The PDK used here is IHP SG13G2 with a modified .lib file: the timing, capacitance and power values were changed, while the .lef, .gds and wire RC files are unchanged. All results below are for the modified .lib, and differ from what the original PDK gives.

**config.mk**
```make
export PLATFORM = ihp-sg13g2
export DESIGN_NAME = branch_pc_sequencer_flat
export DESIGN_NICKNAME = d
export VERILOG_FILES = /design/src/rtl/branch_pc_sequencer_if.sv /design/src/rtl/branch_pc_sequencer.sv /design/src/flat_wrapper.sv
export SDC_FILE = /design/constraint.sdc
export NUM_CORES = 1
export LEC_CHECK = 0
export ABC_AREA = 1
export BUFFER_PORTS_ARGS = -buffer_cell sg13g2_buf_2
export CAP_MARGIN = 20
export CORE_MARGIN = 20
export CORE_UTILIZATION = 35
export DETAILED_ROUTE_END_ITERATION = 12
export LIB_FILES = /design/modified/sg13g2_stdcell_typ_1p20V_25C.lib
export MAX_ROUTING_LAYER = Metal4
export SLEW_MARGIN = 20
export SYNTH_ARGS = -nofsm -noshare
export SYNTH_HDL_FRONTEND = slang
export SYNTH_SLANG_ARGS = --single-unit
```
**constraint.sdc**
```tcl
create_clock -name clk -period 2.6 [get_ports clk]
set_input_delay 0.13 -clock clk [delete_from_list [all_inputs] [get_ports clk]]
set_output_delay 0.13 -clock clk [all_outputs]
set_load 0.05 [all_outputs]
```
**src/rtl/branch_pc_sequencer_if.sv**
```systemverilog
// Request/response bundle between the pipeline and the next-PC sequencer.
// The pipeline side is the master; the sequencer is the slave.
interface branch_pc_sequencer_if;
    logic        stall;
    logic        br_valid;
    logic [2:0]  br_op;
    logic [31:0] br_rs;
    logic [31:0] br_rt;
    logic [31:0] br_pc4;
    logic [31:0] br_imm;
    logic        j_valid;
    logic [25:0] j_index;
    logic [31:0] id_pc4;
    logic        jr_valid;
    logic [31:0] jr_addr;
    logic [31:0] pc;
    logic        flush_if_id;
    logic        flush_id_ex;
    logic        redirect;
    logic [15:0] taken_cnt;
    logic        jr_misalign;

    modport master (
        output stall, br_valid, br_op, br_rs, br_rt, br_pc4, br_imm,
               j_valid, j_index, id_pc4, jr_valid, jr_addr,
        input  pc, flush_if_id, flush_id_ex, redirect, taken_cnt, jr_misalign
    );

    modport slave (
        input  stall, br_valid, br_op, br_rs, br_rt, br_pc4, br_imm,
               j_valid, j_index, id_pc4, jr_valid, jr_addr,
        output pc, flush_if_id, flush_id_ex, redirect, taken_cnt, jr_misalign
    );
endinterface

```
**src/rtl/branch_pc_sequencer.sv**
```systemverilog
// Next-PC controller: owns the PC, arbitrates EX branch / ID JR / ID J redirects
// and sequences the pipeline flushes that follow each redirect.
module branch_pc_sequencer #(
    parameter logic [31:0] RESET_PC     = 32'h0000_0000,
    parameter int unsigned FLUSH_CYCLES = 1
) (
    input logic                   clk,
    input logic                   rst,
    branch_pc_sequencer_if.slave  bus
);
    localparam logic [1:0] FLUSH_LOAD = FLUSH_CYCLES[1:0];

    typedef enum logic {RUN, FLUSH} state_t;

    state_t      state, state_nx;
    logic [1:0]  fcnt, fcnt_nx;
    logic [31:0] pc_q, pc_nx;
    logic        fif_q, fif_nx;
    logic        fie_q, fie_nx;
    logic        redir_q, redir_nx;
    logic [15:0] cnt_q, cnt_nx;
    logic        mis_q, mis_nx;

    logic        br_taken;
    logic        take;
    logic [31:0] target;
    logic [31:0] br_target, j_target, jr_target;

    assign br_target = bus.br_pc4 + {bus.br_imm[29:0], 2'b00};
    assign j_target  = {bus.id_pc4[31:28], bus.j_index, 2'b00};
    assign jr_target = {bus.jr_addr[31:2], 2'b00};

    always_comb begin
        br_taken = 1'b0;
        case (bus.br_op)
            3'd0:    br_taken = (bus.br_rs == bus.br_rt);
            3'd1:    br_taken = (bus.br_rs != bus.br_rt);
            3'd2:    br_taken = ($signed(bus.br_rs) <= 0);
            3'd3:    br_taken = ($signed(bus.br_rs) >  0);
            3'd4:    br_taken = ($signed(bus.br_rs) <  0);
            3'd5:    br_taken = ($signed(bus.br_rs) >= 0);
            default: br_taken = 1'b0;
        endcase
    end

    always_comb begin
        state_nx = state;
        fcnt_nx  = fcnt;
        pc_nx    = bus.stall ? pc_q : pc_q + 32'd4;
        fif_nx   = 1'b0;
        fie_nx   = 1'b0;
        redir_nx = 1'b0;
        cnt_nx   = cnt_q;
        mis_nx   = mis_q;
        take     = 1'b0;
        target   = pc_q;
        case (state)
            RUN: begin
                // EX branch is the older instruction, so it wins and kills the ID op.
                if (bus.br_valid && br_taken) begin
                    take   = 1'b1;
                    target = br_target;
                    fie_nx = 1'b1;
                end else if (bus.jr_valid) begin
                    take   = 1'b1;
                    target = jr_target;
                    if (bus.jr_addr[1:0] != 2'b00)
                        mis_nx = 1'b1;
                end else if (bus.j_valid) begin
                    take   = 1'b1;
                    target = j_target;
                end
                if (take) begin
                    pc_nx    = target;
                    redir_nx = 1'b1;
                    fif_nx   = 1'b1;
                    state_nx = FLUSH;
                    fcnt_nx  = FLUSH_LOAD;
                    cnt_nx   = (cnt_q == 16'hFFFF) ? cnt_q : cnt_q + 16'd1;
                end
            end
            FLUSH: begin
                if (fcnt > 2'd1) begin
                    fcnt_nx = fcnt - 2'd1;
                    fif_nx  = fif_q;
                    fie_nx  = fie_q;
                end else begin
                    fcnt_nx  = 2'd0;
                    state_nx = RUN;
                end
            end
            default: state_nx = RUN;
        endcase
    end

    always_ff @(posedge clk) begin
        if (rst) begin
            state   <= RUN;
            fcnt    <= 2'd0;
            pc_q    <= RESET_PC;
            fif_q   <= 1'b0;
            fie_q   <= 1'b0;
            redir_q <= 1'b0;
            cnt_q   <= 16'd0;
            mis_q   <= 1'b0;
        end else begin
            state   <= state_nx;
            fcnt    <= fcnt_nx;
            pc_q    <= pc_nx;
            fif_q   <= fif_nx;
            fie_q   <= fie_nx;
            redir_q <= redir_nx;
            cnt_q   <= cnt_nx;
            mis_q   <= mis_nx;
        end
    end

    assign bus.pc          = pc_q;
    assign bus.flush_if_id = fif_q;
    assign bus.flush_id_ex = fie_q;
    assign bus.redirect    = redir_q;
    assign bus.taken_cnt   = cnt_q;
    assign bus.jr_misalign = mis_q;
endmodule
```
**src/flat_wrapper.sv**
```systemverilog
// flat-port wrapper written by rule: the top's interface ports become plain ports
module branch_pc_sequencer_flat 
#(
    parameter logic [31:0] RESET_PC     = 32'h0000_0000,
    parameter int unsigned FLUSH_CYCLES = 1
)
  (clk, rst, bus_stall, bus_br_valid, bus_br_op, bus_br_rs, bus_br_rt, bus_br_pc4, bus_br_imm, bus_j_valid, bus_j_index, bus_id_pc4, bus_jr_valid, bus_jr_addr, bus_pc, bus_flush_if_id, bus_flush_id_ex, bus_redirect, bus_taken_cnt, bus_jr_misalign);
  branch_pc_sequencer_if bus_i ();
  input logic clk;
  input logic rst;
  input wire logic [$bits(bus_i.stall)-1:0] bus_stall;
  input wire logic [$bits(bus_i.br_valid)-1:0] bus_br_valid;
  input wire logic [$bits(bus_i.br_op)-1:0] bus_br_op;
  input wire logic [$bits(bus_i.br_rs)-1:0] bus_br_rs;
  input wire logic [$bits(bus_i.br_rt)-1:0] bus_br_rt;
  input wire logic [$bits(bus_i.br_pc4)-1:0] bus_br_pc4;
  input wire logic [$bits(bus_i.br_imm)-1:0] bus_br_imm;
  input wire logic [$bits(bus_i.j_valid)-1:0] bus_j_valid;
  input wire logic [$bits(bus_i.j_index)-1:0] bus_j_index;
  input wire logic [$bits(bus_i.id_pc4)-1:0] bus_id_pc4;
  input wire logic [$bits(bus_i.jr_valid)-1:0] bus_jr_valid;
  input wire logic [$bits(bus_i.jr_addr)-1:0] bus_jr_addr;
  output wire logic [$bits(bus_i.pc)-1:0] bus_pc;
  output wire logic [$bits(bus_i.flush_if_id)-1:0] bus_flush_if_id;
  output wire logic [$bits(bus_i.flush_id_ex)-1:0] bus_flush_id_ex;
  output wire logic [$bits(bus_i.redirect)-1:0] bus_redirect;
  output wire logic [$bits(bus_i.taken_cnt)-1:0] bus_taken_cnt;
  output wire logic [$bits(bus_i.jr_misalign)-1:0] bus_jr_misalign;
  assign bus_i.stall = bus_stall;
  assign bus_i.br_valid = bus_br_valid;
  assign bus_i.br_op = bus_br_op;
  assign bus_i.br_rs = bus_br_rs;
  assign bus_i.br_rt = bus_br_rt;
  assign bus_i.br_pc4 = bus_br_pc4;
  assign bus_i.br_imm = bus_br_imm;
  assign bus_i.j_valid = bus_j_valid;
  assign bus_i.j_index = bus_j_index;
  assign bus_i.id_pc4 = bus_id_pc4;
  assign bus_i.jr_valid = bus_jr_valid;
  assign bus_i.jr_addr = bus_jr_addr;
  assign bus_pc = bus_i.pc;
  assign bus_flush_if_id = bus_i.flush_if_id;
  assign bus_flush_id_ex = bus_i.flush_id_ex;
  assign bus_redirect = bus_i.redirect;
  assign bus_taken_cnt = bus_i.taken_cnt;
  assign bus_jr_misalign = bus_i.jr_misalign;
  branch_pc_sequencer #(.RESET_PC(RESET_PC), .FLUSH_CYCLES(FLUSH_CYCLES)) u_core (.clk(clk), .rst(rst), .bus(bus_i));
endmodule
```
**ihp-sg13g2_excerpts/config.mk**
```make
# From ihp-sg13g2/config.mk (excerpt)
# A value set with ?= is a default, which the design's own settings replace.
export DONT_USE_CELLS += \
sg13g2_lgcp_1 \
sg13g2_sighold \
sg13g2_slgcp_1 \
sg13g2_dfrbp_2
export MIN_ROUTING_LAYER    ?= Metal2
export MAX_ROUTING_LAYER    ?= Metal5
```
**ihp-sg13g2_excerpts/tech.lef**
```lef
# From ihp-sg13g2/lef/sg13g2_tech.lef (excerpt)
LAYER Metal1
  TYPE ROUTING ;
  DIRECTION HORIZONTAL ;
  PITCH 0.42 ;
  WIDTH 0.16 ;
END Metal1
LAYER Metal2
  TYPE ROUTING ;
  DIRECTION VERTICAL ;
  PITCH 0.48 ;
  WIDTH 0.20 ;
END Metal2
LAYER Metal3
  TYPE ROUTING ;
  DIRECTION HORIZONTAL ;
  PITCH 0.42 ;
  WIDTH 0.20 ;
END Metal3
LAYER Metal4
  TYPE ROUTING ;
  DIRECTION VERTICAL ;
  PITCH 0.48 ;
  WIDTH 0.20 ;
END Metal4
LAYER Metal5
  TYPE ROUTING ;
  DIRECTION HORIZONTAL ;
  PITCH 0.42 ;
  WIDTH 0.20 ;
END Metal5
# From ihp-sg13g2/lef/sg13g2_stdcell.lef (excerpt)
SITE CoreSite
  CLASS CORE ;
  SIZE 0.48 BY 3.78 ;
END CoreSite
```
**ihp-sg13g2_excerpts/setRC.tcl**
```tcl
# From ihp-sg13g2/setRC.tcl (excerpt)
# kohm/um and pF/um, for estimates until the routed wires are extracted.
set_layer_rc -layer Metal2 -resistance 2.53519E-03 -capacitance 1.69121E-04
set_layer_rc -layer Metal3 -resistance 1.54329E-03 -capacitance 1.82832E-04
set_layer_rc -layer Metal4 -resistance 6.31424E-04 -capacitance 1.66454E-04
set_layer_rc -layer Metal5 -resistance 6.84051E-04 -capacitance 8.57431E-05
set_wire_rc -signal -resistance 2.07259E-03 -capacitance 1.73072E-04
set_wire_rc -clock -resistance 2.48603E-03 -capacitance 1.44812E-04
```
**ihp-sg13g2_excerpts/modified/cells.lib**
```liberty
/* modified .lib: these are not the original PDK's values */
/* An excerpt, not the whole library; the values are the modified ones that the flow read. It holds,
   for a selection of cell families, the type with the most total area after synthesis of run 1. It
   also covers part of the worst setup path after synthesis of run 1. Some of that path's arcs have
   their delay table, with only the index points near the path's slews and loads. The other tables
   are samples, cut to their first index points. Everything else is left out. */
/* /design/modified/sg13g2_stdcell_typ_1p20V_25C.lib (modified) */
library (sg13g2_stdcell_typ_1p20V_25C) {
  delay_model : table_lookup;
  capacitive_load_unit (1,pf);
  leakage_power_unit : "1pW";
  time_unit : "1ns";
  voltage_unit : "1V";
  input_threshold_pct_fall : 50;
  input_threshold_pct_rise : 50;
  nom_voltage : 1.2;
  output_threshold_pct_fall : 50;
  output_threshold_pct_rise : 50;
  slew_lower_threshold_pct_fall : 20;
  slew_lower_threshold_pct_rise : 20;
  slew_upper_threshold_pct_fall : 80;
  slew_upper_threshold_pct_rise : 80;
  power_lut_template (POWER_7x7ds1) {
    variable_1 : input_transition_time;
    variable_2 : total_output_net_capacitance;
  }
  lu_table_template (TIMING_DELAY_7x7ds1) {
    variable_1 : input_net_transition;
    variable_2 : total_output_net_capacitance;
  }
  power_lut_template (passive_POWER_7x1ds1) {
    variable_1 : input_transition_time;
  }
  cell (sg13g2_a21oi_1) {
    area : 9.072;
    cell_leakage_power : 135.083;
    pin (Y) {
      direction : "output";
      function : "!((A1*A2)+B1)";
    }
    pin (A1) {
      direction : "input";
      capacitance : 0.00301392;
    }
    pin (A2) {
      direction : "input";
      capacitance : 0.00304949;
    }
    pin (B1) {
      direction : "input";
      capacitance : 0.00287829;
    }
  }
  cell (sg13g2_a21oi_2) {
    area : 14.5152;
    pin (Y) {
      direction : "output";
      function : "!((A1*A2)+B1)";
      timing () {
        related_pin : "A2";
        timing_sense : negative_unate;
        timing_type : combinational;
        cell_rise (TIMING_DELAY_7x7ds1) {
          index_1 ("0.0186, 0.0966");
          index_2 ("0.001, 0.0468");
          values ( \
            "0.0525253, 0.191295", \
            "0.0809051, 0.225422" \
          );
        }
      }
    }
    pin (A1) {
      direction : "input";
      capacitance : 0.00581304;
    }
    pin (A2) {
      direction : "input";
      capacitance : 0.00608028;
    }
    pin (B1) {
      direction : "input";
      capacitance : 0.00564011;
    }
  }
  cell (sg13g2_and2_1) {
    area : 9.072;
    cell_leakage_power : 260.083;
    pin (X) {
      direction : "output";
      function : "(A*B)";
      timing () {
        related_pin : "A";
        timing_sense : positive_unate;
        timing_type : combinational;
        cell_rise (TIMING_DELAY_7x7ds1) {
          index_1 ("0.0186, 0.0966, 0.174");
          index_2 ("0.001, 0.0234, 0.039");
          values ( \
            "0.0881757, 0.179659, 0.237784", \
            "0.130988, 0.223766, 0.28179", \
            "0.159083, 0.252959, 0.311284" \
          );
        }
      }
    }
    pin (A) {
      direction : "input";
      capacitance : 0.00188149;
    }
    pin (B) {
      direction : "input";
      capacitance : 0.00187673;
    }
  }
  cell (sg13g2_buf_8) {
    area : 23.5872;
    cell_leakage_power : 1108.3;
    pin (X) {
      direction : "output";
      function : "A";
      timing () {
        related_pin : "A";
        timing_sense : positive_unate;
        timing_type : combinational;
        cell_rise (TIMING_DELAY_7x7ds1) {
          index_1 ("0.0186, 0.0966, 0.174");
          index_2 ("0.001, 0.1872, 0.312");
          values ( \
            "0.06034, 0.139008, 0.186384", \
            "0.101173, 0.181111, 0.228326", \
            "0.127738, 0.209796, 0.25691" \
          );
        }
      }
    }
    pin (A) {
      direction : "input";
      capacitance : 0.0077092;
    }
  }
  cell (sg13g2_dfrbpq_1) {
    area : 48.9888;
    cell_leakage_power : 571.778;
    pin (Q) {
      direction : "output";
      function : "IQ";
      timing () {
        related_pin : "CLK";
        timing_sense : non_unate;
        timing_type : rising_edge;
        cell_rise (TIMING_DELAY_7x7ds1) {
          index_1 ("0.0186, 0.0966");
          index_2 ("0.039, 0.0648");
          values ( \
            "0.230439, 0.292966", \
            "0.263727, 0.325942" \
          );
        }
      }
    }
    pin (CLK) {
      direction : "input";
      capacitance : 0.00213265;
      internal_power () {
        rise_power (passive_POWER_7x1ds1) {
          index_1 ("0.0186, 0.0966, 0.174");
          values ( \
            "0.0150236, 0.0144983, 0.0145342" \
          );
        }
      }
    }
    pin (D) {
      direction : "input";
      capacitance : 0.00109311;
    }
    pin (RESET_B) {
      direction : "input";
      capacitance : 0.00391673;
    }
    ff (IQ,IQN) {
      clear : "RESET_B'";
      clocked_on : "CLK";
      next_state : "D";
    }
  }
  cell (sg13g2_inv_1) {
    area : 5.4432;
    cell_leakage_power : 95.1348;
    pin (Y) {
      direction : "output";
      function : "!(A)";
    }
    pin (A) {
      direction : "input";
      capacitance : 0.00272408;
    }
  }
  cell (sg13g2_inv_2) {
    area : 7.2576;
    pin (Y) {
      direction : "output";
      function : "!(A)";
      timing () {
        related_pin : "A";
        timing_sense : negative_unate;
        timing_type : combinational;
        cell_rise (TIMING_DELAY_7x7ds1) {
          index_1 ("0.0186, 0.0966");
          index_2 ("0.001, 0.0468");
          values ( \
            "0.0130537, 0.0615405", \
            "0.0245744, 0.0925027" \
          );
        }
      }
    }
    pin (A) {
      direction : "input";
      capacitance : 0.00539114;
    }
  }
  cell (sg13g2_mux2_1) {
    area : 18.144;
    cell_leakage_power : 367.045;
    pin (X) {
      direction : "output";
      function : "(!S*A0)+(S*A1)";
      timing () {
        related_pin : "A0";
        timing_sense : positive_unate;
        timing_type : combinational;
        cell_rise (TIMING_DELAY_7x7ds1) {
          index_1 ("0.0186, 0.0966");
          index_2 ("0.001, 0.0234");
          values ( \
            "0.080873, 0.153164", \
            "0.117227, 0.189858" \
          );
        }
      }
    }
    pin (A0) {
      direction : "input";
      capacitance : 0.00261372;
    }
    pin (A1) {
      direction : "input";
      capacitance : 0.00271153;
    }
    pin (S) {
      direction : "input";
      capacitance : 0.00474729;
    }
  }
  cell (sg13g2_nand2_1) {
    area : 7.2576;
    cell_leakage_power : 103.182;
    pin (Y) {
      direction : "output";
      function : "!(A*B)";
    }
    pin (A) {
      direction : "input";
      capacitance : 0.0024819;
    }
    pin (B) {
      direction : "input";
      capacitance : 0.00256118;
    }
  }
  cell (sg13g2_nand2_2) {
    area : 10.8864;
    pin (Y) {
      direction : "output";
      function : "!(A*B)";
      timing () {
        related_pin : "A";
        timing_sense : negative_unate;
        timing_type : combinational;
        cell_fall (TIMING_DELAY_7x7ds1) {
          index_1 ("0.0186, 0.0966, 0.174");
          index_2 ("0.001, 0.0468, 0.078");
          values ( \
            "0.0305349, 0.141336, 0.214484", \
            "0.0535306, 0.186874, 0.26091", \
            "0.0665053, 0.226427, 0.305006" \
          );
        }
      }
    }
    pin (A) {
      direction : "input";
      capacitance : 0.00480879;
    }
    pin (B) {
      direction : "input";
      capacitance : 0.00491329;
    }
  }
  cell (sg13g2_nor2_1) {
    area : 7.2576;
    cell_leakage_power : 87.8989;
    pin (Y) {
      direction : "output";
      function : "!(A+B)";
      internal_power () {
        related_pin : "B";
        rise_power (POWER_7x7ds1) {
          index_1 ("0.0186, 0.0966, 0.174");
          index_2 ("0.001, 0.0234, 0.039");
          values ( \
            "0.00358554, 0.00425618, 0.0042602", \
            "0.00345164, 0.0038496, 0.00390661", \
            "0.00369898, 0.0038141, 0.00384466" \
          );
        }
      }
    }
    pin (A) {
      direction : "input";
      capacitance : 0.00243254;
    }
    pin (B) {
      direction : "input";
      capacitance : 0.00233525;
    }
  }
  cell (sg13g2_nor2b_2) {
    area : 12.7008;
    pin (Y) {
      direction : "output";
      function : "!(A+!B_N)";
      timing () {
        related_pin : "B_N";
        timing_sense : positive_unate;
        timing_type : combinational;
        cell_rise (TIMING_DELAY_7x7ds1) {
          index_1 ("0.0966, 0.174, 0.3294");
          index_2 ("0.001, 0.0468");
          values ( \
            "0.0921014, 0.19918", \
            "0.112046, 0.219751", \
            "0.141328, 0.250296" \
          );
        }
      }
    }
    pin (A) {
      direction : "input";
      capacitance : 0.00453732;
    }
    pin (B_N) {
      direction : "input";
      capacitance : 0.00214438;
    }
  }
  cell (sg13g2_o21ai_1) {
    area : 9.072;
    cell_leakage_power : 179.829;
    pin (Y) {
      direction : "output";
      function : "!((A1+A2)*B1)";
      timing () {
        related_pin : "A1";
        timing_sense : negative_unate;
        timing_type : combinational;
        cell_rise (TIMING_DELAY_7x7ds1) {
          index_1 ("0.0186, 0.0966, 0.174");
          index_2 ("0.001, 0.0234");
          values ( \
            "0.0795414, 0.266116", \
            "0.113464, 0.304678", \
            "0.135522, 0.33768" \
          );
        }
      }
    }
    pin (A1) {
      direction : "input";
      capacitance : 0.00252866;
    }
    pin (A2) {
      direction : "input";
      capacitance : 0.00250545;
    }
    pin (B1) {
      direction : "input";
      capacitance : 0.00240722;
    }
  }
  cell (sg13g2_tiehi) {
    area : 7.2576;
    cell_leakage_power : 109.164;
    pin (L_HI) {
      direction : "output";
      function : "1";
    }
  }
  cell (sg13g2_xnor2_1) {
    area : 14.5152;
    cell_leakage_power : 188.924;
    pin (Y) {
      direction : "output";
      function : "!(A^B)";
      timing () {
        related_pin : "B";
        timing_sense : non_unate;
        timing_type : combinational;
        cell_rise (TIMING_DELAY_7x7ds1) {
          index_1 ("0.0186, 0.0966");
          index_2 ("0.001, 0.0234");
          values ( \
            "0.0362978, 0.138762", \
            "0.0580881, 0.166492" \
          );
        }
      }
      internal_power () {
        related_pin : "B";
        rise_power (POWER_7x7ds1) {
          index_1 ("0.0186, 0.0966, 0.174");
          index_2 ("0.001, 0.0234");
          values ( \
            "0.0135229, 0.0134667", \
            "0.0129497, 0.0132177", \
            "0.0129592, 0.0132414" \
          );
        }
      }
    }
    pin (A) {
      direction : "input";
      capacitance : 0.00489096;
    }
    pin (B) {
      direction : "input";
      capacitance : 0.00442683;
    }
  }
}
```
The following results are with the modified .lib, not the original.
The excerpt's cells in the synthesized netlist of run 1
- instances and area (cell type ; count ; area (um^2)):
    dfrbpq_1 ; 55 ; 2694.4
    nor2_1 ; 171 ; 1241.0
    xnor2_1 ; 47 ; 682.2
    a21oi_1 ; 69 ; 626.0
    inv_1 ; 95 ; 517.1
    nor2b_2 ; 24 ; 304.8
    buf_8 ; 10 ; 235.9
    nand2_1 ; 25 ; 181.4
    nand2_2 ; 13 ; 141.5
    mux2_1 ; 6 ; 108.9
    and2_1 ; 6 ; 54.4
    o21ai_1 ; 5 ; 45.4
    inv_2 ; 5 ; 36.3
    a21oi_2 ; 2 ; 29.0
    tiehi ; 1 ; 7.3
    other types (21) ; 306 ; 3109.5
    all cells ; 840 ; 10015.1

Slew, load and delay along the worst setup path after synthesis of run 1
No wires, ideal clock.
- path type: register -> register
- launch clock arrival: 0.0000 ns
- arcs (cell type ; pins ; edges ; input transition (ns) ; load capacitance (pF) ; arc delay (ns) ; arrival at the output (ns)):
    dfrbpq_1 ; CLK -> Q ; rise -> rise ; 0.0000 ; 0.0571 ; 0.2664 ; 0.2664
    nor2b_2 ; B_N -> Y ; rise -> rise ; 0.2072 ; 0.0073 ; 0.1331 ; 0.3995
    nand2_2 ; A -> Y ; rise -> fall ; 0.0412 ; 0.0114 ; 0.0639 ; 0.4634
    inv_2 ; A -> Y ; fall -> rise ; 0.0738 ; 0.0049 ; 0.0265 ; 0.4899
    nand2_2 ; A -> Y ; rise -> fall ; 0.0205 ; 0.0112 ; 0.0559 ; 0.5458
    inv_2 ; A -> Y ; fall -> rise ; 0.0733 ; 0.0049 ; 0.0264 ; 0.5722
    nand2_2 ; A -> Y ; rise -> fall ; 0.0204 ; 0.0134 ; 0.0611 ; 0.6334
    inv_4 ; A -> Y ; fall -> rise ; 0.0800 ; 0.0103 ; 0.0270 ; 0.6604
    nand2_2 ; A -> Y ; rise -> fall ; 0.0213 ; 0.0097 ; 0.0526 ; 0.7130
    nor2b_2 ; A -> Y ; fall -> rise ; 0.0701 ; 0.0097 ; 0.0568 ; 0.7698
    nand2_2 ; A -> Y ; rise -> fall ; 0.0522 ; 0.0120 ; 0.0693 ; 0.8390
    nor2b_2 ; A -> Y ; fall -> rise ; 0.0767 ; 0.0073 ; 0.0523 ; 0.8914
    [4 not listed] ; n/a ; n/a ; n/a ; n/a ; n/a ; n/a
    nand3_1 ; A -> Y ; rise -> fall ; 0.0398 ; 0.0070 ; 0.0973 ; 1.1880
    nor2_2 ; B -> Y ; fall -> rise ; 0.1173 ; 0.0079 ; 0.0640 ; 1.2520
    inv_2 ; A -> Y ; rise -> fall ; 0.0529 ; 0.0068 ; 0.0242 ; 1.2762
    nor2b_2 ; A -> Y ; fall -> rise ; 0.0164 ; 0.0099 ; 0.0447 ; 1.3208
    nand2_2 ; A -> Y ; rise -> fall ; 0.0495 ; 0.0043 ; 0.0483 ; 1.3692
    nor3_2 ; C -> Y ; fall -> rise ; 0.0546 ; 0.0049 ; 0.0591 ; 1.4283
    nand2_2 ; A -> Y ; rise -> fall ; 0.0573 ; 0.0070 ; 0.0580 ; 1.4863
    nor2_2 ; B -> Y ; fall -> rise ; 0.0630 ; 0.0073 ; 0.0506 ; 1.5369
    nand2_2 ; A -> Y ; rise -> fall ; 0.0439 ; 0.0044 ; 0.0468 ; 1.5837
    xnor2_1 ; B -> Y ; fall -> rise ; 0.0560 ; 0.0049 ; 0.0650 ; 1.6487
    nand2_2 ; A -> Y ; rise -> fall ; 0.0700 ; 0.0060 ; 0.0594 ; 1.7081
    a21oi_2 ; A2 -> Y ; fall -> rise ; 0.0437 ; 0.0011 ; 0.0619 ; 1.7700
- data arrival time: 1.7700 ns
- data required time: 2.4954 ns
- setup slack: 0.7254 ns

The following results are with the modified .lib, not the original.
==> impl_results.md, run 1 <==
* Initial antenna violation count at 0
* Setup Buffers After CTS at 0
* Worst Hold Depth at 2
* Element type at the critical path end: flop
* F_max at 519 MHz
* Maximum vdd drop at 0.00277 V
* Core box area at 0.0281 sq mm
* Hold bufs inserted after CTS at 0
* P_leak at 1790 nW
* Synth area leaders: dfrbpq_1 (27%), nor2_1 (12%), nor2b_1 (8.4%), nor3_1 (8.3%), xnor2_1 (6.8%)
* Ports at 279
* Final nets at 1,390
* PwrDens at 243 mW/mm^2
* Final wirelength at 27,400 um
* Site Rows at 44
* Iteration count of the initial detailed-routing pass at 4
* Largest net degree at the start of global routing at 9
* Final non-filler cell total at 1,162
* Worst path top cell family by delay: simple AND/OR/NAND/NOR gates
* Tcrit/Tclk final at 0.742
* Yosys cell types at 36
* Final WS setup at 0.672 ns
* H-tree Lvls at 3
* Total track usage at 0.114
* Most instantiated cells after synthesis: nor2_1 (171), inv_1 (95), nor2b_1 (93), nor3_1 (92), a21oi_1 (69)
* MaxCap Viol Count at 0
* RSZ-0062 raised after global routing: false
* Top-count cell post-synth: nor2_1
* Crit path cell chain: buf_2 -> xor2_1 -> a21oi_1 -> nand4_1 -> nor3_1 -> and3_1 -> a21oi_1 -> nor3_1 -> nor2b_1 -> nor2_1 -> nor3_1 -> nor2_1 -> inv_8 -> buf_1 -> buf_1 -> buf_1 -> a221oi_1 -> nor2_1 -> nor2_1
* Initial Util at 0.356
* Number of antenna cells inserted at 0
* Crit path max fanout at 7
* Die Height at 209 um
* Worst skew pair latency at 0.19 ns
* Hold_ws at 0.108 ns
* Tap Cells at 0
* Register area share after synthesis at 0.269
* Area leader, netlist: dfrbpq_1
* Max-fanout violation count at 0
* CTS root buf: buf_8
* Routability congestion estimate at 0.871
* Port Buffers at 248
* Post-route ant nets at 0
* First-pass GRT wire length at 41,100 um
* Worst path arrival time at 2.01 ns
* Synth Cell Area at 0.0100 sq mm
* Worst relative slew slack at 0.892
* WS Path Type: input pin to flop
* Most frequent cell on the critical path: nor2_1
* Dpl cells at 1,152
* Outcome: finished, final reports clean
* RR Startpoint: u_core.bus.pc[2]$_SDFF_PP0_
* CP max stage delay at 0.22 ns
* Post-Place Cell Area at 0.0125 sq mm
* Final slew viol count at 0
* Via density at 5.10
* CP required at 2.69 ns
* Vias in the first global route at 6,195
* WL Metal2 at 14,400 um
* R2R Setup Slk at 0.73 ns
* Routed wire per std cell at 23.6 um
* Yosys warns at 1
* CTS resizes at 0
* Final setup skew at 0.00454 ns
* Area share of the largest cell type after synthesis at 0.269
* Critical path launch point type: input pin
* Deepest clock path buffer count at 2
* Fin util at 0.454
* WL Metal4 at 426 um
* Flops & latches, synth at 55
* Post-route cell area at 0.0128 sq mm
* Die Span X at 209 um
* Setup tns final at 0 ns
* Worst min-delay path endpoint: u_core.bus.taken_cnt[14]$_SDFFE_PP0P_
* Total CTS buffers at 9
* Final hold viol count at 0
* Area Overhead vs Synth at 27.3%
* DRC Markers at 0
* Gate Count Post-Synth at 840
* Main synth FF type: dfrbpq_1
* Metal3 wire length at 12,500 um
* Mapped Avg Cell Area at 11.9 sq um
* Total congestion overflow at 0
* Vias after detailed routing at 5,921
* Initial drt markers at 185
* R2R Path End: u_core.bus.pc[26]$_SDFF_PP0_
* Area of the die at 0.0437 sq mm
* Overall Power at 3.10 mW
* Share of cells above drive strength 1 at 0.277
* Period minus WS final at 1.93 ns
* Worst-Margin Slew at 0.271 ns
* Detailed Place HPWL at 24,200 um
* Worst Hold Class: input pin to flop
* WP buf/inv at 5
* TritonCTS clock tree: built
* Crit-path slowest cell: nor2_1
* Reg2Reg Depth at 25
* Pre-CTS WS at 0.463 ns
* FILL cells at 1,849
* Hold Crit Start: rst
* Final setup fails at 0
* TritonCTS sink count at 55
* Clk slew on worst S/H paths at 0.03 ns
==> power breakdown <==
group | switching [mW] | internal (mW)
clock network | 0.187 | 0.377
registers | 0.0339 | 1.66
logic | 0.378 | 0.462
total | 0.599 | 2.50
==> cells by family (layout without fill, tap and decap cells) <==
kind of cell | after synthesis | after routing | share of synthesized area
flip-flops | 55 | 55 | 0.269
multiplexers | 8 | 8 | 0.0149
AND/OR/NAND/NOR | 486 | 486 | 0.429
XOR/XNOR | 69 | 69 | 0.100
AO/OA/AOI/OAI | 91 | 91 | 0.0876
other | 1 | 55 | 0.000725
buffers and inverters | 130 | 398 | 0.0989
==> worst reg2reg max path: cells and delay by family (launching register included) <==
family,cells,stage delay (ns)
flip-flops,1,0.17
AND/OR/NAND/NOR,19,1.36
XOR/XNOR,1,0.07
buffers and inverters,5,0.16
==> area by class of cell <==
| type | instances | area [sq um] | share of cell area |
|---|---|---|---|
| multi-input cells | 654 | 6320 | 0.496 |
| flip-flops and latches | 55 | 2690 | 0.211 |
| repair buffers | 284 | 2510 | 0.197 |
| inverters | 104 | 604 | 0.0474 |
| tie cells | 55 | 399 | 0.0313 |
| clock buffers | 10 | 221 | 0.0174 |
==> cell usage in the layout, fill, tap and decap left out <==
cell type,n
inv_4,3
nor4_1,13
nand2b_1,6
and2_1,6
inv_1,95
nor2_1,171
nand3b_1,1
nor2b_2,24
buf_1,36
nor3_2,6
a221oi_1,4
nor3_1,92
inv_2,5
a22oi_1,11
dfrbpq_1,55
a21oi_2,2
nor2b_1,93
nand3_1,12
buf_2,249
nor2_2,7
xor2_1,22
mux2_1,6
nand2_2,13
o21ai_1,5
mux2_2,2
nand2_1,25
a21oi_1,69
inv_8,1
and3_1,3
nand4_1,13
nor4_2,1
xnor2_1,47
tiehi,55
buf_8,9
==> routing by layer <==
metal   up-vias  share of wire  global-route usage
Metal4        0          0.016            0.000604
Metal3       66           0.46               0.137
Metal2     2520           0.53               0.198
Metal5        -              0                   -
Metal1     3335              -                   -
==> sequential cells by signal, indices dropped and copies added, names as in the netlist <==
register	flops
u_core.bus.pc	32
u_core.bus.taken_cnt	16
u_core.fcnt	2
u_core.bus.flush_id_ex	1
u_core.bus.flush_if_id	1
u_core.bus.jr_misalign	1
u_core.bus.redirect	1
u_core.state	1
==> worst max-delay path by stage <==
stage                           startpoint                            to  slack [ns]  cells after the start
3_5_place_dp                 bus_br_rs[22]  u_core.bus.pc[23]$_SDFF_PP0_        0.46                     19
2_1_floorplan  u_core.bus.pc[2]$_SDFF_PP0_  u_core.bus.pc[25]$_SDFF_PP0_        0.73                     27
5_1_grt                       bus_br_rs[1]   u_core.bus.pc[2]$_SDFF_PP0_        0.45                     18
3_3_place_gp                 bus_br_rs[26]   u_core.bus.pc[2]$_SDFF_PP0_        0.47                     17
4_1_cts                      bus_br_rs[22]  u_core.bus.pc[23]$_SDFF_PP0_        0.66                     19
6_report                     bus_br_rs[22]  u_core.bus.pc[20]$_SDFF_PP0_        0.67                     19
Note: power is estimated with default switching activity, not from simulation.
==> inputs of run 2 (changes only) <==
--- a/config.mk
+++ b/config.mk
@@ -5,7 +5,7 @@
 export SDC_FILE = /design/constraint.sdc
 export NUM_CORES = 1
 export LEC_CHECK = 0
-export ABC_AREA = 1
+export ABC_AREA = 0
 export BUFFER_PORTS_ARGS = -buffer_cell sg13g2_buf_2
 export CAP_MARGIN = 20
 export CORE_MARGIN = 20
==> constraint.sdc (replaced) <==
create_clock -name clk -period 1.56 [get_ports clk]
set_input_delay 0.078 -clock clk [delete_from_list [all_inputs] [get_ports clk]]
set_output_delay 0.078 -clock clk [all_outputs]
set_load 0.05 [all_outputs]
The following results are with the modified .lib, not the original.
==> impl_results.md, run 2 <==
* Outcome: finished with violations (was finished, final reports clean)
* Failing checks: negative setup slack
* Maximum vdd drop at 0.00413 V (was 0.00277 V)
* Area share of the largest cell type after synthesis at 0.270 (was 0.269)
* Post-route ant nets at 0 (unchanged)
* Worst relative slew slack at 0.882 (was 0.892)
* Main synth FF type: dfrbpq_1 (unchanged)
* WL Metal2 at 17,200 um (was 14,400 um)
* Compound-Gate Fraction of Synth Area at 0.146 (was 0.0876)
* RSZ-0062 raised after global routing: true (was false)
* Initial Util at 0.365 (was 0.356)
* Yosys warns at 1 (unchanged)
* Critical path launch point type: input pin (unchanged)
* PwrDens at 368 mW/mm^2 (was 243 mW/mm^2)
* MaxCap Viol Count at 0 (unchanged)
* Register area share after synthesis at 0.270 (was 0.269)
* Synth area leaders: dfrbpq_1 (27%), xnor2_1 (12%), nor2_1 (7.8%), xor2_1 (6.4%), a21oi_1 (5.4%) (was dfrbpq_1 (27%), nor2_1 (12%), nor2b_1 (8.4%), nor3_1 (8.3%), xnor2_1 (6.8%))
* Metal4 Usage GRT at 0.00131 (was 0.000604)
* Final wirelength at 31,800 um (was 27,400 um)
* CTS root buf: buf_8 (unchanged)
* Ports at 279 (unchanged)
* Final WS setup at -0.189 ns (was 0.672 ns)
* Number of antenna cells inserted at 0 (unchanged)
* Vias after detailed routing at 6,882 (was 5,921)
* Tcrit/Tclk final at 1.12
* Deepest clock path buffer count at 2 (unchanged)
* Final slew viol count at 0 (unchanged)
* WS Path Type: input pin to flop (unchanged)
* Final setup fails at 49 (was 0)
* Die Span X at 209 um (about the same)
* F_max at 572 MHz
* Mapped Avg Cell Area at 13.0 sq um (was 11.9 sq um)
* Gate Count Post-Synth at 771 (was 840)
* H-tree Lvls at 3 (unchanged)
* Worst skew pair latency at 0.19 ns (about the same)
* Final nets at 1,511 (was 1,390)
* Grt Metal3 use at 0.141 (was 0.137)
* Area Overhead vs Synth at 56.2% (was 27.3%)
* Simple-gate share of the synthesized area at 0.303 (was 0.429)
* CP max stage delay at 0.23 ns (was 0.22 ns)
* Core box area at 0.0274 sq mm (was 0.0281 sq mm)
* Area of the die at 0.0437 sq mm (about the same)
* Tap Cells at 0 (unchanged)
* P_leak at 1470 nW (was 1790 nW)
* Initial antenna violation count at 0 (unchanged)
* Worst Hold Class: input pin to flop (unchanged)
* Initial drt markers at 299 (was 185)
* Iteration count of the initial detailed-routing pass at 5 (was 4)
* Dpl cells at 1,228 (was 1,152)
* WP buf/inv at 4 (was 5)
* Crit-path slowest cell: o21ai_1 (was nor2_1)
* TritonCTS clock tree: built (unchanged)
* Metal2 Track Usage GR at 0.242 (was 0.198)
* Vias in the first global route at 6,901 (was 6,195)
* TritonCTS sink count at 55 (unchanged)
* Total track usage at 0.129 (was 0.114)
* Top-count cell post-synth: nor2_1 (unchanged)
* Most instantiated cells after synthesis: nor2_1 (107), xnor2_1 (84), a21oi_1 (59), dfrbpq_1 (55), nand2_1 (55) (was nor2_1 (171), inv_1 (95), nor2b_1 (93), nor3_1 (92), a21oi_1 (69))
* Die Height at 209 um (about the same)
* Site Rows at 43 (was 44)
* Largest net degree at the start of global routing at 9 (unchanged)
* DRC Markers at 0 (unchanged)
* Final setup skew at 0.00422 ns (was 0.00454 ns)
* Max reg flops at 32 (unchanged)
* FILL cells at 1,554 (was 1,849)
* Commonest non-fill, non-tap cell in the layout: buf_2 (unchanged)
* Worst path arrival time at 1.84 ns (was 2.01 ns)
* Worst-Margin Slew at 0.297 ns (was 0.271 ns)
* Post-synthesis mux area share at 0.0418 (was 0.0149)
* Fin util at 0.570 (was 0.454)
* Crit path max fanout at 7 (unchanged)
* Flops & latches, synth at 55 (unchanged)
* Via density at 5.34 (was 5.10)
* Layer with the highest usage: Metal2 (unchanged)
* R2R Setup Slk at -0.17 ns (was 0.73 ns)
* First-pass GRT wire length at 46,500 um (was 41,100 um)
* Critical path depth at 14 (was 19)
* Overall Power at 5.74 mW (was 3.10 mW)
* Total CTS buffers at 9 (unchanged)
* Detailed Place HPWL at 26,800 um (was 24,200 um)
* Final hold viol count at 0 (unchanged)
* Share of cells above drive strength 1 at 0.296 (was 0.277)
* Reg2Reg Depth at 11 (was 25)
* Post-synthesis xor/xnor area fraction at 0.186 (was 0.100)
* Routed wire per std cell at 24.7 um (was 23.6 um)
* Final non-filler cell total at 1,289 (was 1,162)
* CP required at 1.65 ns (was 2.69 ns)
* Clk slew on worst S/H paths at 0.03 ns (about the same)
* Synth Cell Area at 0.00999 sq mm (was 0.0100 sq mm)
* Port Buffers at 248 (unchanged)
* WL Metal4 at 1330 um (was 426 um)
* Metal3 wire length at 13,300 um (was 12,500 um)
* Max-fanout violation count at 0 (unchanged)
* Worst Hold Depth at 3 (was 2)
* Period minus WS final at 1.75 ns
* Total congestion overflow at 0 (unchanged)
* Main combinational cell family by area after synthesis: simple AND/OR/NAND/NOR gates (unchanged)
* Worst path top cell family by delay: compound AO/OA/AOI/OAI gates (was simple AND/OR/NAND/NOR gates)
* Most frequent cells in the layout: buf_2 (253), buf_1 (211), nor2_1 (85) (was buf_2 (249), nor2_1 (171), inv_1 (95))
* Hold bufs inserted after CTS at 0 (unchanged)
* Area leader, netlist: dfrbpq_1 (unchanged)
* Yosys cell types at 34 (was 36)
* Most frequent cell on the critical path: o21ai_1 (was nor2_1)
* Element type at the critical path end: flop (unchanged)
* Routability congestion estimate at 0.857 (was 0.871)
* Crit path cell chain: buf_2 -> nor4_2 -> nand4_1 -> o21ai_1 -> a21oi_2 -> a21o_1 -> o21ai_1 -> buf_2 -> nand2_2 -> buf_8 -> buf_8 -> o21ai_1 -> a21oi_1 -> nor2_1 (was buf_2 -> xor2_1 -> a21oi_1 -> nand4_1 -> nor3_1 -> and3_1 -> a21oi_1 -> nor3_1 -> nor2b_1 -> nor2_1 -> nor3_1 -> nor2_1 -> inv_8 -> buf_1 -> buf_1 -> buf_1 -> a221oi_1 -> nor2_1 -> nor2_1)
run 2: changes by cell type after synthesis, sizes merged, moves of 22 or more:
cell	previous run	this run
nor2b	117	22
xor2	22	44
xnor2	47	84
o21ai	5	47
nor2	178	108
buf	25	51
nor3	98	28
inv	104	23
run 2: cell families (layout without fill, tap and decap cells):
logic type             Yosys count  in the layout
multiplexers                    23             23
XOR/XNOR                       128            128
other                            1             55
buffers and inverters           74            538
flip-flops                      55             55
AO/OA/AOI/OAI                  144            144
AND/OR/NAND/NOR                346            346
run 2: stage by stage:
step | hold WS [ns] | area, sq um | setup TNS (ns) | setup slack, ns
2_1_floorplan | 0.176 | 10500 | -4.79 | -0.490
3_3_place_gp | 0.236 | 13900 | -16.67 | -0.384
3_5_place_dp | 0.244 | 13900 | -18.04 | -0.425
4_1_cts | 0.0428 | 15000 | -3.03 | -0.214
5_1_grt | 0.0519 | 15600 | -9.71 | -0.321
6_report | 0.0606 | 15600 | -3.80 | -0.189
run 2: final timing paths:
path                                       startpoint                             endpoint
hold / removal                          bus_br_pc4[1]        u_core.bus.pc[1]$_SDFFE_PP0P_
setup / recovery                         bus_br_rs[6]         u_core.bus.pc[19]$_SDFF_PP0_
setup reg to reg          u_core.bus.pc[3]$_SDFF_PP0_         u_core.bus.pc[31]$_SDFF_PP0_
hold reg to reg   u_core.bus.jr_misalign$_SDFFE_PP0P_  u_core.bus.jr_misalign$_SDFFE_PP0P_
run 2: cell type report:
type	count	area (sq um)	area share
multi-input combinational	641	7100	0.455
timing repair buffer	499	4980	0.319
sequential	55	2710	0.173
tie	55	399	0.0256
clock buffer	16	265	0.0170
inverter	23	154	0.00988
run 2: what timing repair did:
| action | CTS | global route |
|---|---|---|
| setup buffers | 31 | 26 |
| pin swaps | 63 | 85 |
| gates resized for setup | 65 | 76 |
| endpoints found under the hold margin | 0 | 0 |
| endpoints found under the setup margin | 52 | 55 |
run 2: report_power, final:
group	switching, mW	internal (mW)	total [mW]
Clock	0.314	0.690	1.01
Combinational	0.802	1.12	1.92
Sequential	0.0398	2.77	2.81
run 2: worst register-to-register path: cells and delay by family (launching register included):
family | cells | stage delay, ns
DFF | 1 | 0.16
and+or+nand+nor | 10 | 1.37
xor gates and xnor gates | 1 | 0.09
run 2: metal layers:
| metal | part of all wire | vias up |
|---|---|---|
| Metal5 | 0 | - |
| Metal3 | 0.42 | 157 |
| Metal4 | 0.042 | 0 |
| Metal2 | 0.54 | 3061 |
| Metal1 | - | 3664 |
==> inputs of run 3 (changes only) <==
--- a/config.mk
+++ b/config.mk
@@ -13,6 +13,7 @@
 export DETAILED_ROUTE_END_ITERATION = 12
 export LIB_FILES = /design/modified/sg13g2_stdcell_typ_1p20V_25C.lib
 export MAX_ROUTING_LAYER = Metal4
+export REMOVE_ABC_BUFFERS = 1
 export SLEW_MARGIN = 20
 export SYNTH_ARGS = -nofsm -noshare
 export SYNTH_HDL_FRONTEND = slang
The following results are with the modified .lib, not the original.
==> impl_results.md, run 3 (synthesis gave the netlist of run 2 again) <==
* FILL cells at 1,549 (was 1,554)
* F_max at 552 MHz (was 572 MHz)
* Initial drt markers at 250 (was 299)
* TritonCTS sink count at 55 (unchanged)
* Total track usage at 0.124 (was 0.129)
* Period minus WS final at 1.81 ns (was 1.75 ns)
* Failing checks: negative setup slack (unchanged)
* Worst relative slew slack at 0.886 (was 0.882)
* Commonest non-fill, non-tap cell in the layout: buf_2 (unchanged)
* Routed wire per std cell at 24.4 um (was 24.7 um)
* Maximum vdd drop at 0.00591 V (was 0.00413 V)
* Post-Place Cell Area at 0.0138 sq mm (was 0.0139 sq mm)
* Final setup fails at 43 (was 49)
* Via density at 5.22 (was 5.34)
* Critical path launch point type: flop (was input pin)
* Most frequent cells in the layout: buf_2 (245), buf_1 (177), nor2_1 (90) (was buf_2 (253), buf_1 (211), nor2_1 (85))
* Core box area at 0.0274 sq mm (unchanged)
* Largest net degree at the start of global routing at 9 (unchanged)
* Pre-CTS WS at -0.486 ns (was -0.425 ns)
* CTS root buf: buf_8 (unchanged)
* Element type at the critical path end: flop (unchanged)
* Worst-Margin Slew at 0.285 ns (was 0.297 ns)
* Die Height at 209 um (unchanged)
* P_leak at 1500 nW (was 1470 nW)
* Outcome: finished with violations (unchanged)
* Final non-filler cell total at 1,251 (was 1,289)
* Number of antenna cells inserted at 0 (unchanged)
* Max reg flops at 32 (unchanged)
* Dpl cells at 1,214 (was 1,228)
* Detailed Place HPWL at 25,600 um (was 26,800 um)
* PwrDens at 366 mW/mm^2 (was 368 mW/mm^2)
* Iteration count of the initial detailed-routing pass at 5 (unchanged)
* TritonCTS clock tree: built (unchanged)
* Area Overhead vs Synth at 54.6% (was 56.2%)
* Final setup skew at 0.00484 ns (was 0.00422 ns)
* Worst skew pair latency at 0.18 ns (was 0.19 ns)
* Worst Hold Class: input pin to flop (unchanged)
* Vias after detailed routing at 6,530 (was 6,882)
* Max-fanout violation count at 0 (unchanged)
* Deepest clock path buffer count at 2 (unchanged)
* Site Rows at 43 (unchanged)
* Routability congestion estimate at 0.835 (was 0.857)
* Final WS setup at -0.252 ns (was -0.189 ns)
* Crit path max fanout at 3 (was 7)
* Post-route ant nets at 0 (unchanged)
* DRC Markers at 0 (unchanged)
* Tcrit/Tclk final at 1.16 (was 1.12)
* Initial antenna violation count at 0 (unchanged)
* Tap Cells at 0 (unchanged)
* Ports at 279 (unchanged)
* Final wirelength at 30,600 um (was 31,800 um)
* Total congestion overflow at 0 (unchanged)
* First-pass GRT wire length at 45,300 um (was 46,500 um)
* Worst path arrival time at 1.89 ns (was 1.84 ns)
* Final nets at 1,479 (was 1,511)
* H-tree Lvls at 3 (unchanged)
* RSZ-0062 raised after global routing: true (unchanged)
* MaxCap Viol Count at 0 (unchanged)
* Overall Power at 5.65 mW (was 5.74 mW)
* Area of the die at 0.0437 sq mm (unchanged)
* WS Path Type: flop to flop (was input pin to flop)
* Total CTS buffers at 9 (unchanged)
* Vias in the first global route at 6,714 (was 6,901)
* Die Span X at 209 um (unchanged)
* Post-route cell area at 0.0154 sq mm (was 0.0156 sq mm)
* Clk slew on worst S/H paths at 0.03 ns (about the same)
* Final hold viol count at 0 (unchanged)
* CP required at 1.64 ns (was 1.65 ns)
* Share of cells above drive strength 1 at 0.297 (was 0.296)
* Hold bufs inserted after CTS at 0 (unchanged)
* Port Buffers at 248 (unchanged)
* Final slew viol count at 0 (unchanged)
* Initial Util at 0.365 (unchanged)
run 3: cell count changes in the layout (fill, tap and decap cells not counted), moves of 4 or more:
cell      delta
buf_1       -34
buf_2        -8
dfrbpq_1     +6
dfrbpq_2     -6
nor2_1       +5
nor2_2       -5
buf_16       +4
nor4_1       -4
nor4_2       +4
run 3: power by group:
| part | internal (mW) | switching (mW) | total (mW) |
|---|---|---|---|
| clock network | 0.628 | 0.294 | 0.923 |
| logic | 1.13 | 0.780 | 1.91 |
| registers | 2.77 | 0.0428 | 2.81 |
| total | 4.53 | 1.12 | 5.65 |
run 3: final cells by class:
class                      count  area, sq um  area share
multi-input combinational    641         7130       0.461
timing repair buffer         467         4880       0.316
sequential                    55         2690       0.174
tie                           55          399      0.0258
clock buffer                  10          221      0.0143
inverter                      23          127     0.00822
run 3: through the flow:
stage / hold slack, ns / util / TNS (ns)
6_report: 0.0690 / 0.564 / -3.24
3_3_place_gp: 0.236 / 0.504 / -21.93
4_1_cts: 0.0554 / 0.538 / -3.84
5_1_grt: 0.0458 / 0.564 / -10.32
2_1_floorplan: 0.124 / - / -17.24
3_5_place_dp: 0.238 / 0.504 / -21.09
run 3: what timing repair did:
action | CTS | global route
gates cloned | 0 | 0
pin swaps | 91 | 75
gates resized for setup | 61 | 75
setup endpoints to repair | 55 | 53
setup buffers | 66 | 14
endpoints found under the hold margin | 0 | 0
run 3: final timing paths:
| kind | from | end | slack [ns] | depth (start not counted) |
|---|---|---|---|---|
| min | bus_br_pc4[1] | u_core.bus.pc[1]$_SDFFE_PP0P_ | 0.07 | 3 |
| min reg2reg | u_core.bus.jr_misalign$_SDFFE_PP0P_ | u_core.bus.jr_misalign$_SDFFE_PP0P_ | 0.25 | 2 |
| max reg2reg | u_core.bus.pc[2]$_SDFF_PP0_ | u_core.bus.pc[31]$_SDFF_PP0_ | -0.25 | 11 |
| max | u_core.bus.pc[2]$_SDFF_PP0_ | u_core.bus.pc[31]$_SDFF_PP0_ | -0.25 | 11 |
run 3: worst max-delay path, cell delays in order, from the launching register on:
cell	delay [ns]
dfrbpq_1	0.16
nand3b_1	0.15
nor4_2	0.14
nand4_1	0.22
nor2_2	0.07
and4_2	0.24
and2_1	0.16
and3_1	0.19
nand3_1	0.10
xor2_1	0.09
nand2_2	0.04
and4_1	0.16
run 3: layer usage:
metal   routed length (um)  track usage
Metal5                   0            -
Metal4                 876      0.00221
Metal3               13400        0.143
Metal2               16300        0.220
